### src/rtl/axi_lite_initiator.sv
`default_nettype none
// ============================================================================
//  Module      : axi_lite_initiator
//  Description : Converts a simple valid/ready command/response interface
//                into single AXI4-Lite read or write transactions, with at
//                most one transaction outstanding at a time.
//  Revision    : 1.0  initial release
// ============================================================================
module axi_lite_initiator #(
    parameter int ADDR_WIDTH = 12
) (
    input  logic                  aclk,
    input  logic                  aresetn,
    // command side
    input  logic                  cmd_valid,
    output logic                  cmd_ready,
    input  logic                  cmd_write,
    input  logic [ADDR_WIDTH-1:0] cmd_addr,
    input  logic [31:0]           cmd_wdata,
    input  logic [3:0]            cmd_wstrb,
    // response side
    output logic                  rsp_valid,
    input  logic                  rsp_ready,
    output logic [31:0]           rsp_rdata,
    output logic [1:0]            rsp_resp,
    // AXI4-Lite read address / data
    output logic                  ctrl_arvalid,
    input  logic                  ctrl_arready,
    output logic [ADDR_WIDTH-1:0] ctrl_araddr,
    input  logic                  ctrl_rvalid,
    output logic                  ctrl_rready,
    input  logic [31:0]           ctrl_rdata,
    input  logic [1:0]            ctrl_rresp,
    // AXI4-Lite write address / data / response
    output logic                  ctrl_awvalid,
    input  logic                  ctrl_awready,
    output logic [ADDR_WIDTH-1:0] ctrl_awaddr,
    output logic                  ctrl_wvalid,
    input  logic                  ctrl_wready,
    output logic [31:0]           ctrl_wdata,
    output logic [3:0]            ctrl_wstrb,
    input  logic                  ctrl_bvalid,
    output logic                  ctrl_bready,
    input  logic [1:0]            ctrl_bresp
);

    localparam logic [2:0] ST_IDLE    = 3'd0;
    localparam logic [2:0] ST_RD_ADDR = 3'd1;
    localparam logic [2:0] ST_RD_DATA = 3'd2;
    localparam logic [2:0] ST_WR_REQ  = 3'd3;
    localparam logic [2:0] ST_WR_RESP = 3'd4;
    localparam logic [2:0] ST_RSP     = 3'd5;

    logic [2:0]            state_q;
    logic [2:0]            state_d;
    logic                  cmd_ready_q;
    logic                  arvalid_q;
    logic                  rready_q;
    logic                  awvalid_q;
    logic                  wvalid_q;
    logic                  bready_q;
    logic                  rsp_valid_q;
    logic [ADDR_WIDTH-1:0] addr_q;
    logic [31:0]           wdata_q;
    logic [3:0]            wstrb_q;
    logic [31:0]           rdata_q;
    logic [1:0]            resp_q;
    logic                  accept;

    // cmd_ready is the registered copy, so it stays low in the first cycle
    // after reset release even though the state is already IDLE.
    assign accept = (state_q == ST_IDLE) && cmd_valid && cmd_ready_q;

    // Next-state decode; write request completes once each channel has either
    // already handshaken (valid dropped) or is handshaking this cycle.
    always_comb begin
        state_d = state_q;
        case (state_q)
            ST_IDLE:    if (accept) state_d = cmd_write ? ST_WR_REQ : ST_RD_ADDR;
            ST_RD_ADDR: if (ctrl_arready) state_d = ST_RD_DATA;
            ST_RD_DATA: if (ctrl_rvalid) state_d = ST_RSP;
            ST_WR_REQ:  if ((!awvalid_q || ctrl_awready) && (!wvalid_q || ctrl_wready))
                            state_d = ST_WR_RESP;
            ST_WR_RESP: if (ctrl_bvalid) state_d = ST_RSP;
            ST_RSP:     if (rsp_ready) state_d = ST_IDLE;
            default:    state_d = ST_IDLE;
        endcase
    end

    // State and all outputs are registered, decoded from the next state so
    // no slave input reaches an output combinationally.
    always_ff @(posedge aclk or negedge aresetn) begin
        if (!aresetn) begin
            state_q     <= ST_IDLE;
            cmd_ready_q <= 1'b0;
            arvalid_q   <= 1'b0;
            rready_q    <= 1'b0;
            awvalid_q   <= 1'b0;
            wvalid_q    <= 1'b0;
            bready_q    <= 1'b0;
            rsp_valid_q <= 1'b0;
            addr_q      <= '0;
            wdata_q     <= '0;
            wstrb_q     <= '0;
            rdata_q     <= '0;
            resp_q      <= '0;
        end else begin
            state_q     <= state_d;
            cmd_ready_q <= (state_d == ST_IDLE);
            arvalid_q   <= (state_d == ST_RD_ADDR);
            rready_q    <= (state_d == ST_RD_DATA);
            bready_q    <= (state_d == ST_WR_RESP);
            rsp_valid_q <= (state_d == ST_RSP);
            // AW and W drop independently after their own handshake
            awvalid_q   <= (accept && cmd_write) || (awvalid_q && !ctrl_awready);
            wvalid_q    <= (accept && cmd_write) || (wvalid_q && !ctrl_wready);
            if (accept) begin
                addr_q  <= cmd_addr;
                wdata_q <= cmd_wdata;
                wstrb_q <= cmd_wstrb;
            end
            if ((state_q == ST_RD_DATA) && ctrl_rvalid) begin
                rdata_q <= ctrl_rdata;
                resp_q  <= ctrl_rresp;
            end else if ((state_q == ST_WR_RESP) && ctrl_bvalid) begin
                rdata_q <= 32'd0;
                resp_q  <= ctrl_bresp;
            end
        end
    end

    assign cmd_ready    = cmd_ready_q;
    assign rsp_valid    = rsp_valid_q;
    assign rsp_rdata    = rdata_q;
    assign rsp_resp     = resp_q;
    assign ctrl_arvalid = arvalid_q;
    assign ctrl_araddr  = addr_q;
    assign ctrl_rready  = rready_q;
    assign ctrl_awvalid = awvalid_q;
    assign ctrl_awaddr  = addr_q;
    assign ctrl_wvalid  = wvalid_q;
    assign ctrl_wdata   = wdata_q;
    assign ctrl_wstrb   = wstrb_q;
    assign ctrl_bready  = bready_q;

endmodule
`default_nettype wire

### config.mk
export PLATFORM = ihp-sg13g2
export DESIGN_NAME = axi_lite_initiator
export DESIGN_NICKNAME = d
export VERILOG_FILES = /design/src/rtl/axi_lite_initiator.sv
export SDC_FILE = /design/constraint.sdc
export NUM_CORES = 1
export LEC_CHECK = 0
export ABC_AREA = 1
export ABC_CLOCK_PERIOD_IN_PS = 1100
export BUFFER_PORTS_ARGS = -buffer_cell sg13g2_buf_2
export CORE_ASPECT_RATIO = 1.25
export CORE_UTILIZATION = 48
export DETAILED_ROUTE_END_ITERATION = 8
export GPL_ROUTABILITY_DRIVEN = 0
export GPL_TIMING_DRIVEN = 0
export PLACE_DENSITY = 0.94
export SYNTH_ARGS = -nofsm -noshare
export SYNTH_HDL_FRONTEND = slang
export SYNTH_SLANG_ARGS = --single-unit
export TNS_END_PERCENT = 30
### constraint.sdc
create_clock -name aclk -period 1.1 [get_ports aclk]
set_input_delay 0.11 -clock aclk [delete_from_list [all_inputs] [get_ports aclk]]
set_output_delay 0.11 -clock aclk [all_outputs]
set_load 0.05 [all_outputs]
==> results.py, run 1 <==
metrics = {
    "grt": {
        "pin_count_of_the_biggest_net_entering_global_routing": 17,
        "antenna_found_initial": 0,
        "number_of_global_route_vias_before_repair": 3743,
        "grt_overflow": 0,
        "grt_use_total_pct": 11.2,
        "grt_first_pass_wirelength_mm": 29.2,
    },
    "yosys": {
        "synth_comb_area_leader": "multiplexers",
        "avg_cell_area_syn_sq_um": 21.5,
        "synth_seq_cells": 92,
        "synth-xor-area-share_pct": 0,
        "synth.top_cells.by_area": "dfrbpq_1 (65%), mux2_1 (13%), nand2_1 (5.3%)",
        "post-synth-top-area-cell": "dfrbpq_1",
        "synthesis.nets": 415,
        "seq_area_frac_synth_pct": 65.4,
        "post_synth_num_cell_types": 22,
        "synth_largest_type_area_fraction_pct": 65.4,
        "postSynthCellCount": 321,
        "total_standard_cell_area_after_synthesis_sq_um": 6900,
        "synth_mux_area_share_pct": 12.6,
        "synth-warning-count": 1,
        "synth-simple-area-share_pct": 9.26,
        "compound_gate_portion_of_the_synthesized_area_pct": 4.76,
    },
    "power": {
        "worst_ir_drop_vdd_v": 0.0210,
        "power_density_normalized_to_cell_area_nw_per_um2": 1440,
        "p_leak_nw": 319,
    },
    "run_status": {
        "status": "complete, but fails checks",
        "failing_checks": "max-fanout violations",
    },
    "route": {
        "via_count": 3581,
        "drt.antenna.violating_nets": 0,
        "drt-initial-drc-count": 225,
        "dr.pass1.iters": 4,
        "route.final.wire_length_mm": 20.0,
        "route.layer.metal2.wl_mm": 11.8,
        "metal4WireLength_microns": 792,
        "route.detailed.drc": 0,
        "post_drt_wl_per_cell_microns": 30.3,
        "wl_metal3_mm": 7.38,
        "route.detailed.vias_per_inst": 5.44,
    },
    "sta": {
        "postLayoutSetupSlackWorst_ps": 50.0,
        "report.final.setup_viol": 0,
        "holdWs_ps": 90.5,
        "relSlewSlack_pct": 90.7,
        "fin_crit_sh_pct": 95.5,
        "final.setup_skew_ps": 5.53,
        "timing.fmax_ghz": 0.952,
        "timing_worst_slew_pin_value_ps": 233,
        "final_max_slew_viol_count": 0,
        "hold_violations": 0,
        "layout_min_cycle_time_ps": 1050,
        "drv_fanout": 1,
    },
    "setup_path": {
        "crit_path_max_fanout": 8,
        "setup.worst_path.end_class": "flip-flop",
        "worst-r2r-cell-count": 9,
        "cp_data_arrival_time_ps": 1240,
        "crit_type": "flip-flop to flip-flop",
        "timing.critical_path.from_type": "flip-flop",
        "critical_path_required_ps": 1290,
    },
    "final_layout": {
        "layout-drive-gt1-share_pct": 38.3,
        "nNetsFinal": 750,
        "area.growth.synth_to_final_pct": 57.9,
        "number_of_standard_cells_in_the_final_layout_excluding_fillers": 658,
        "final_area_sq_um": 10900,
        "postLayoutCoreUtil_pct": 77.2,
        "num_antenna_cells": 0,
    },
    "cts": {
        "reg_clk_slew_reported_paths_ps": 40,
        "cts_tree": "done",
        "clockRootBuffer": "buf_4",
        "htreeDepth": 4,
        "numClockSinks": 92,
        "tritoncts.num_buffers": 17,
        "clock_tree.buffer_depth": 2,
        "clkLatencyLatePin_ps": 330,
    },
    "min_path": {
        "holdPathStages": 5,
        "holdCritPathClass": "input port to flip-flop",
    },
    "place": {
        "dp_worst_setup_slack_ps": -439,
        "area_after_detailed_placement_sq_um": 8860,
        "dp.final_hpwl_mm": 13.4,
        "dp_cell_count": 543,
        "numPortBuffers": 194,
    },
    "floorplan": {
        "number_of_top_level_pins": 195,
        "die_w_microns": 142,
        "design.die.area_sq_um": 24000,
        "initial_utilization_pct": 48.9,
        "placeableCoreArea_sq_um": 14100,
        "die_y_microns": 169,
        "tapCellCount": 0,
        "placementRows": 35,
    },
    "job": {
        "drv.max_cap_violation_count": 0,
    },
}
[through the flow]
step	setup TNS [ps]	power, W
after global routing	-70.8	0.0163
final	0	0.0157
after global placement	-27610	0.0131
after floorplan	0	0.0114
after detailed placement	-17280	0.0134
after CTS	0	0.0156
[power breakdown]
part,total [W],internal (W),switching (W)
combinational,0.00657,0.00234,0.00423
clock,0.00193,0.00111,0.000820
sequential,0.00723,0.00665,0.000582
total,0.0157,0.0101,0.00563
[per-layer routing]
metal   part of all wire, %  global-route usage, %  up-vias
Metal1                    -                      -     1784
Metal2                   59                   30.9     1687
Metal3                   37                   15.0      108
Metal4                  4.0                  0.947        2
Metal5                0.020                      0        -
[final cells by class]
class / count / area, sq um
sequential: 92 / 4510
clock buffer: 17 / 392
buffer: 24 / 318
inverter: 41 / 234
timing repair buffer: 316 / 3560
multi-input combinational: 164 / 1850
clock inverter: 4 / 21.8
fill: 521 / 3210
[cells by family (layout without fill, tap and decap cells)]
kind of cell | Yosys count | in the layout
AOI/OAI and AO/OA | 36 | 36
muxes | 48 | 48
buffers and inverters | 65 | 402
and+or+nand+nor | 80 | 80
DFF | 92 | 92
[what timing repair did]
item                                   in CTS  in global routing
pin swaps                                   2                  2
hold buffers                               87                  1
setup endpoints to repair                  80                 56
gates resized for setup                    23                 11
endpoints found under the hold margin      84                  1
setup buffers                               2                  4
[state kept, by name, summed over array words and instances (netlist names), 2 cells and up]
signal       cells
ctrl_araddr     12
rsp_rdata       32
state_q          3
ctrl_wdata      32
ctrl_wstrb       4
rsp_resp         2
[worst max-delay path: stages (launching register included)]
cell and delay [ps]:
dfrbpq_2 210, nor2_2 50, nand3_1 50, buf_2 90
nand2_2 50, buf_8 80, buf_8 90, buf_8 80
buf_8 80, o21ai_1 130
[worst paths after layout]
| path | endpoint | from | slack [ps] |
|---|---|---|---|
| setup / recovery | rsp_rdata[9] | state_q[2] | 50 |
| setup reg to reg | rsp_rdata[9] | state_q[2] | 50 |
| max in group asynchronous | rsp_rdata[1] | aresetn | 450 |
| hold reg to reg | rsp_resp[1] | rsp_resp[1] | 300 |
| hold / removal | ctrl_wvalid | cmd_valid | 90 |
| min in group asynchronous | rsp_resp[1] | aresetn | 110 |
[synth_stat cells, drive strengths merged]
| cell type | number |
|---|---|
| nor2b | 3 |
| nor2 | 8 |
| nand2b | 2 |
| o21ai | 34 |
| nor3 | 7 |
| a21oi | 1 |
| nand2 | 53 |
| nand4 | 1 |
| and2 | 1 |
| mux2 | 48 |
| nand3 | 5 |
| buf | 24 |
| inv | 41 |
| a22oi | 1 |
| dfrbpq | 92 |
[layout by cell type (no fill, tap or decap), types with 6 or more instances in the layout]
| cell | count |
|---|---|
| buf_8 | 29 |
| mux2_1 | 48 |
| nand2_1 | 49 |
| nor3_1 | 6 |
| buf_1 | 31 |
| dlygate4sd3_1 | 88 |
| buf_2 | 204 |
| o21ai_1 | 34 |
| inv_1 | 43 |
| dfrbpq_1 | 88 |
No activity file was read; power rests on OpenSTA's default activity.
==> inputs of run 2 (changes only) <==
--- a/config.mk
+++ b/config.mk
@@ -14,6 +14,7 @@
 export GPL_ROUTABILITY_DRIVEN = 0
 export GPL_TIMING_DRIVEN = 0
 export PLACE_DENSITY = 0.94
+export RECOVER_POWER = 100
 export SYNTH_ARGS = -nofsm -noshare
 export SYNTH_HDL_FRONTEND = slang
 export SYNTH_SLANG_ARGS = --single-unit
==> run 2 against run 1 <==
Compared with the run above: the flow still finishes with violations (max-fanout violations); maximum frequency is essentially flat; register-to-register slack about the same; first-iteration DRC count decreased by 15%; utilization shrank 1.2 points; worst hold slack lost 1.1 ps; clock skew barely moved; die area did not move.
==> results.py, run 2 (same netlist as run 1, synthesis figures left out) <==
metrics = {
    "cts": {
        "tritoncts.num_buffers": 17,
        "cts_tree": "done",
        "clkLatencyLatePin_ps": 330,
        "numClockSinks": 92,
        "clockRootBuffer": "buf_4",
        "clock_tree.buffer_depth": 2,
        "htreeDepth": 4,
        "reg_clk_slew_reported_paths_ps": 40,
    },
    "power": {
        "power_density_normalized_to_cell_area_nw_per_um2": 1430,
        "worst_ir_drop_vdd_v": 0.0226,
        "total_switching_power_w": 0.00561,
        "p_clk_share_pct": 12.5,
        "comb_power_share_pct": 40.6,
        "power_report.internal_total_w": 0.00977,
        "p_leak_nw": 315,
        "sequential_fraction_of_design_power_pct": 46.8,
        "switching_share_pct": 36.5,
    },
    "final_layout": {
        "mostFrequentLayoutCell": "buf_1",
        "nNetsFinal": 750,
        "layout_common_cells": "buf_1 (121), buf_2 (114), dfrbpq_1 (89)",
        "area.sequential_sq_um": 4510,
        "area_occupied_by_multi_input_gates_sq_um": 1850,
        "area.growth.synth_to_final_pct": 55.5,
        "num-fill-cells": 583,
        "layout-drive-gt1-share_pct": 24.5,
        "number_of_standard_cells_in_the_final_layout_excluding_fillers": 658,
        "num_antenna_cells": 0,
    },
    "setup_path": {
        "worst-r2r-cell-count": 9,
        "cp_data_arrival_time_ps": 1240,
        "critical_path_required_ps": 1290,
        "path_common_cell": "buf_8",
        "setup.worst_path.end_class": "flip-flop",
        "crit_type": "flip-flop to flip-flop",
        "crit_path_max_fanout": 8,
        "critPathSlowestCell": "dfrbpq_2",
        "timing.critical_path.from_type": "flip-flop",
        "slowest_delay_ps": 210,
        "crit_path_cell_trace": "nor2_2 > nand3_1 > buf_2 > nand2_2 > buf_8 > buf_8 > buf_8 > buf_8 > o21ai_1",
    },
    "sta": {
        "postLayoutSetupSlackWorst_ps": 49.3,
        "timing.fmax_ghz": 0.952,
        "final.setup_skew_ps": 5.64,
        "layout_min_cycle_time_ps": 1050,
        "relSlewSlack_pct": 90.1,
        "hold_violations": 0,
        "final_max_slew_viol_count": 0,
        "drv_fanout": 1,
        "timing_worst_slew_pin_value_ps": 247,
        "report.final.setup_viol": 0,
        "fin_crit_sh_pct": 95.5,
    },
    "run_status": {
        "failing_checks": "max-fanout violations",
        "status": "complete, but fails checks",
    },
    "place": {
        "dp_worst_setup_slack_ps": -439,
        "dp.final_hpwl_mm": 13.4,
        "dp_cell_count": 543,
        "numPortBuffers": 194,
    },
    "floorplan": {
        "number_of_top_level_pins": 195,
        "placeableCoreArea_sq_um": 14100,
        "placementRows": 35,
        "tapCellCount": 0,
        "initial_utilization_pct": 48.9,
        "die_w_microns": 142,
        "die_y_microns": 169,
        "design.die.area_sq_um": 24000,
    },
    "route": {
        "drt.antenna.violating_nets": 0,
        "drt-initial-drc-count": 192,
        "route.final.wire_length_mm": 19.9,
        "route.detailed.vias_per_inst": 5.45,
        "dr.pass1.iters": 4,
        "post_drt_wl_per_cell_microns": 30.2,
        "route.detailed.drc": 0,
        "via_count": 3587,
    },
    "min_path": {
        "holdPathStages": 5,
        "holdCritPathClass": "input port to flip-flop",
    },
    "grt": {
        "pin_count_of_the_biggest_net_entering_global_routing": 17,
        "grt_use_total_pct": 11.2,
        "number_of_global_route_vias_before_repair": 3743,
        "grt_overflow": 0,
        "grt_first_pass_wirelength_mm": 29.2,
        "antenna_found_initial": 0,
    },
    "job": {
        "drv.max_cap_violation_count": 0,
    },
}
## run 2: through the flow
stage	total power (W)	hold slack, ps	TNS, ps	utilization (%)	area [sq um]
after floorplan	0.0114	207	0	-	6900
after global placement	0.0131	276	-27610	61.4	8660
after detailed placement	0.0134	281	-17280	62.8	8860
after CTS	0.0156	0.958	0	76.4	10800
after global routing	0.0159	87.2	-70.7	76.1	10700
final	0.0154	89.4	0	76.1	10700
## run 2: final cells by class
cell class	count	share of cell area [%]
clock buffers	17	3.65
multi-input cells	164	17.2
flip-flops and latches	92	42.1
plain buffers	24	2.96
repair buffers	316	31.7
clock inverters	4	0.203
inverters	41	2.18
## run 2: timing repair
| item | 4_1_cts | 5_1_grt |
|---|---|---|
| hold buffers | 87 | 1 |
| pin swaps | 2 | 2 |
| endpoints found under the setup margin | 80 | 56 |
| setup buffers | 2 | 4 |
| resized for setup | 23 | 11 |
| hold endpoints to repair | 84 | 1 |
## run 2: power by group through the flow
stage          Sequential, W  Combinational (W)  Clock (W)
5_1_grt              0.00732            0.00656    0.00207
6_report             0.00720            0.00624    0.00193
2_1_floorplan        0.00950            0.00189          0
3_5_place_dp         0.00721            0.00617          0
3_3_place_gp         0.00717            0.00597          0
4_1_cts              0.00720            0.00643    0.00195
## run 2: worst paths after layout
kind / start / to / slack [ps]
setup reg to reg: state_q[2] / rsp_rdata[9] / 50
hold reg to reg: rsp_resp[1] / rsp_resp[1] / 290
max in group asynchronous: aresetn / rsp_rdata[7] / 440
min in group asynchronous: aresetn / rsp_resp[1] / 130
hold / removal: cmd_valid / ctrl_wvalid / 90
setup / recovery: state_q[2] / rsp_rdata[9] / 50
## run 2: routing by layer
layer   vias up  global-route usage [%]  wire (microns)
Metal4        2                   0.947             805
Metal2     1698                    30.9           11700
Metal5        -                       0               7
Metal1     1783                       -               -
Metal3      104                    15.0            7390
## run 2: critical path: cells and delay by family, from the launching register on
family                 cells  cell delay, ps
and+or+nand+nor            3             150
buffers and inverters      5             420
DFF                        1             210
AOI/OAI and AO/OA          1             130
==> inputs of run 3 (changes only) <==
--- a/config.mk
+++ b/config.mk
@@ -6,14 +6,15 @@
 export NUM_CORES = 1
 export LEC_CHECK = 0
 export ABC_AREA = 1
-export ABC_CLOCK_PERIOD_IN_PS = 1100
+export ABC_CLOCK_PERIOD_IN_PS = 900
 export BUFFER_PORTS_ARGS = -buffer_cell sg13g2_buf_2
 export CORE_ASPECT_RATIO = 1.25
-export CORE_UTILIZATION = 48
+export CORE_UTILIZATION = 43
+export CTS_CLUSTER_DIAMETER = 100
 export DETAILED_ROUTE_END_ITERATION = 8
 export GPL_ROUTABILITY_DRIVEN = 0
 export GPL_TIMING_DRIVEN = 0
-export PLACE_DENSITY = 0.94
+export PLACE_DENSITY = 0.9
 export RECOVER_POWER = 100
 export SYNTH_ARGS = -nofsm -noshare
 export SYNTH_HDL_FRONTEND = slang
==> constraint.sdc (replaced) <==
create_clock -name aclk -period 0.9 [get_ports aclk]
set_input_delay 0.09 -clock aclk [delete_from_list [all_inputs] [get_ports aclk]]
set_output_delay 0.09 -clock aclk [all_outputs]
set_load 0.05 [all_outputs]
==> run 3 against run 2 <==
Compared with the run above: the flow finishes with violations (max-fanout violations, negative setup slack); maximum frequency up 4.5%; cell count up 2.6%; count of clock-buffer cells in the layout unchanged; largest cell class unchanged; setup slack worse by 150 ps; utilization down 1.6 points; clock power up 100%; highest routed layer unchanged.
==> results.py, run 3 (same netlist as run 1, synthesis figures left out) <==
metrics = {
    "route": {
        "drt-initial-drc-count": 224,
        "drt.antenna.violating_nets": 0,
        "route.final.wire_length_mm": 20.5,
        "route.detailed.vias_per_inst": 5.49,
        "post_drt_wl_per_cell_microns": 30.4,
        "route.detailed.drc": 0,
        "via_count": 3709,
        "dr.pass1.iters": 4,
    },
    "cts": {
        "htreeDepth": 4,
        "clockRootBuffer": "buf_8",
        "tritoncts.num_buffers": 17,
        "reg_clk_slew_reported_paths_ps": 30,
        "numClockSinks": 92,
        "cts_tree": "done",
        "clock_tree.buffer_depth": 2,
        "clkLatencyLatePin_ps": 290,
    },
    "grt": {
        "grt_first_pass_wirelength_mm": 29.7,
        "antenna_found_initial": 0,
        "metal3_use_gr_pct": 13.8,
        "pin_count_of_the_biggest_net_entering_global_routing": 17,
        "number_of_global_route_vias_before_repair": 3782,
        "grt_overflow": 0,
        "grt.metal2_usage_pct": 29.3,
        "global_route.peak_usage_layer": "Metal2",
        "use_metal4_pct": 0.489,
        "grt_use_total_pct": 10.4,
    },
    "power": {
        "p_leak_nw": 390,
        "worst_ir_drop_vdd_v": 0.0378,
        "power_density_normalized_to_cell_area_nw_per_um2": 1810,
    },
    "floorplan": {
        "placeableCoreArea_sq_um": 15800,
        "tapCellCount": 0,
        "die_y_microns": 177,
        "placementRows": 37,
        "number_of_top_level_pins": 195,
        "design.die.area_sq_um": 26200,
        "initial_utilization_pct": 43.7,
        "die_w_microns": 148,
    },
    "sta": {
        "report.final.setup_viol": 82,
        "fin_crit_sh_pct": 112,
        "final.setup_skew_ps": 5.85,
        "timing_worst_slew_pin_value_ps": 252,
        "drv_fanout": 1,
        "final_max_slew_viol_count": 0,
        "postLayoutSetupSlackWorst_ps": -105,
        "timing.fmax_ghz": 0.995,
        "holdWs_ps": 15.4,
        "setup-tns-final_ps": -2990,
        "rsz0062_at_grt": "true",
        "hold_violations": 0,
        "relSlewSlack_pct": 89.9,
        "layout_min_cycle_time_ps": 1010,
    },
    "setup_path": {
        "setup.worst_path.end_class": "flip-flop",
        "crit_type": "flip-flop to flip-flop",
        "crit_path_max_fanout": 4,
        "slowest_delay_ps": 210,
        "critPathSlowestCell": "dfrbpq_2",
        "crit_path_cell_trace": "nor2_2 > nand3_1 > buf_2 > buf_2 > nand3_1 > buf_2 > nor3_2",
        "worst-r2r-cell-count": 7,
        "path_common_cell": "buf_2",
        "critical_path_required_ps": 1060,
        "timing.critical_path.from_type": "flip-flop",
        "cp_data_arrival_time_ps": 1160,
    },
    "place": {
        "dp.final_hpwl_mm": 13.5,
        "numPortBuffers": 194,
        "dp_cell_count": 541,
    },
    "final_layout": {
        "nNetsFinal": 767,
        "mostFrequentLayoutCell": "buf_1",
        "area.growth.synth_to_final_pct": 70.2,
        "num_antenna_cells": 0,
        "layout-drive-gt1-share_pct": 28.6,
        "number_of_standard_cells_in_the_final_layout_excluding_fillers": 675,
        "layout_common_cells": "buf_1 (131), buf_2 (117), dfrbpq_1 (88)",
    },
    "min_path": {
        "holdCritPathClass": "input port to flip-flop",
        "holdPathStages": 2,
    },
    "run_status": {
        "status": "complete, but fails checks",
        "failing_checks": "max-fanout violations, negative setup slack",
    },
    "job": {
        "drv.max_cap_violation_count": 0,
    },
}
[run 3: final timing paths]
path                            slack [ps]        endpoint          start
worst max register to register        -110       cmd_ready     state_q[2]
worst min register to register         300   rsp_rdata[21]  rsp_rdata[21]
max in group asynchronous              -30    rsp_rdata[1]        aresetn
worst min-delay path                    20  ctrl_wdata[27]  cmd_wdata[27]
worst max-delay path                  -110       cmd_ready     state_q[2]
min in group asynchronous              170     ctrl_bready        aresetn
[run 3: final cells by class]
cell class                      count  area [sq um]
Buffer                             23           434
Multi-Input combinational cell    164          1930
Sequential cell                    92          4510
Timing Repair Buffer              334          3860
Inverter                           41           236
Clock buffer                       17           749
Clock inverter                      4          21.8
Fill cell                         616          4040
[run 3: layer usage]
| metal | share of wire (%) | wire (microns) | vias up |
|---|---|---|---|
| Metal5 | 0.034 | 7 | - |
| Metal4 | 3.6 | 744 | 2 |
| Metal3 | 37 | 7610 | 132 |
| Metal2 | 59 | 12200 | 1766 |
| Metal1 | - | - | 1809 |
[run 3: metrics by stage]
step | power, W | util, % | worst slack (ps) | instance area, sq um
after floorplan | 0.0139 | - | -22.4 | 6910
after global placement | 0.0161 | 55.0 | -524 | 8670
after detailed placement | 0.0164 | 56.2 | -698 | 8860
after CTS | 0.0213 | 73.6 | -80.8 | 11600
after global routing | 0.0220 | 74.4 | -168 | 11700
final | 0.0212 | 74.4 | -105 | 11700
[run 3: where the power goes]
part | internal (W) | switching (W)
Clock | 0.00267 | 0.00121
Combinational | 0.00313 | 0.00540
Sequential | 0.00813 | 0.000682
[run 3: timing repair]
item,4_1_cts,5_1_grt
hold buffers,78,4
gates resized for setup,68,31
endpoints found under the setup margin,96,91
pin swaps,9,15
setup buffers,23,13
endpoints found under the hold margin,76,4
[run 3: worst max-delay path: cells and delay by family, from the launching register on]
kind / cells / cell delay [ps]
AND/OR/NAND/NOR: 4 / 340
buffers and inverters: 3 / 320
flip-flops: 1 / 210
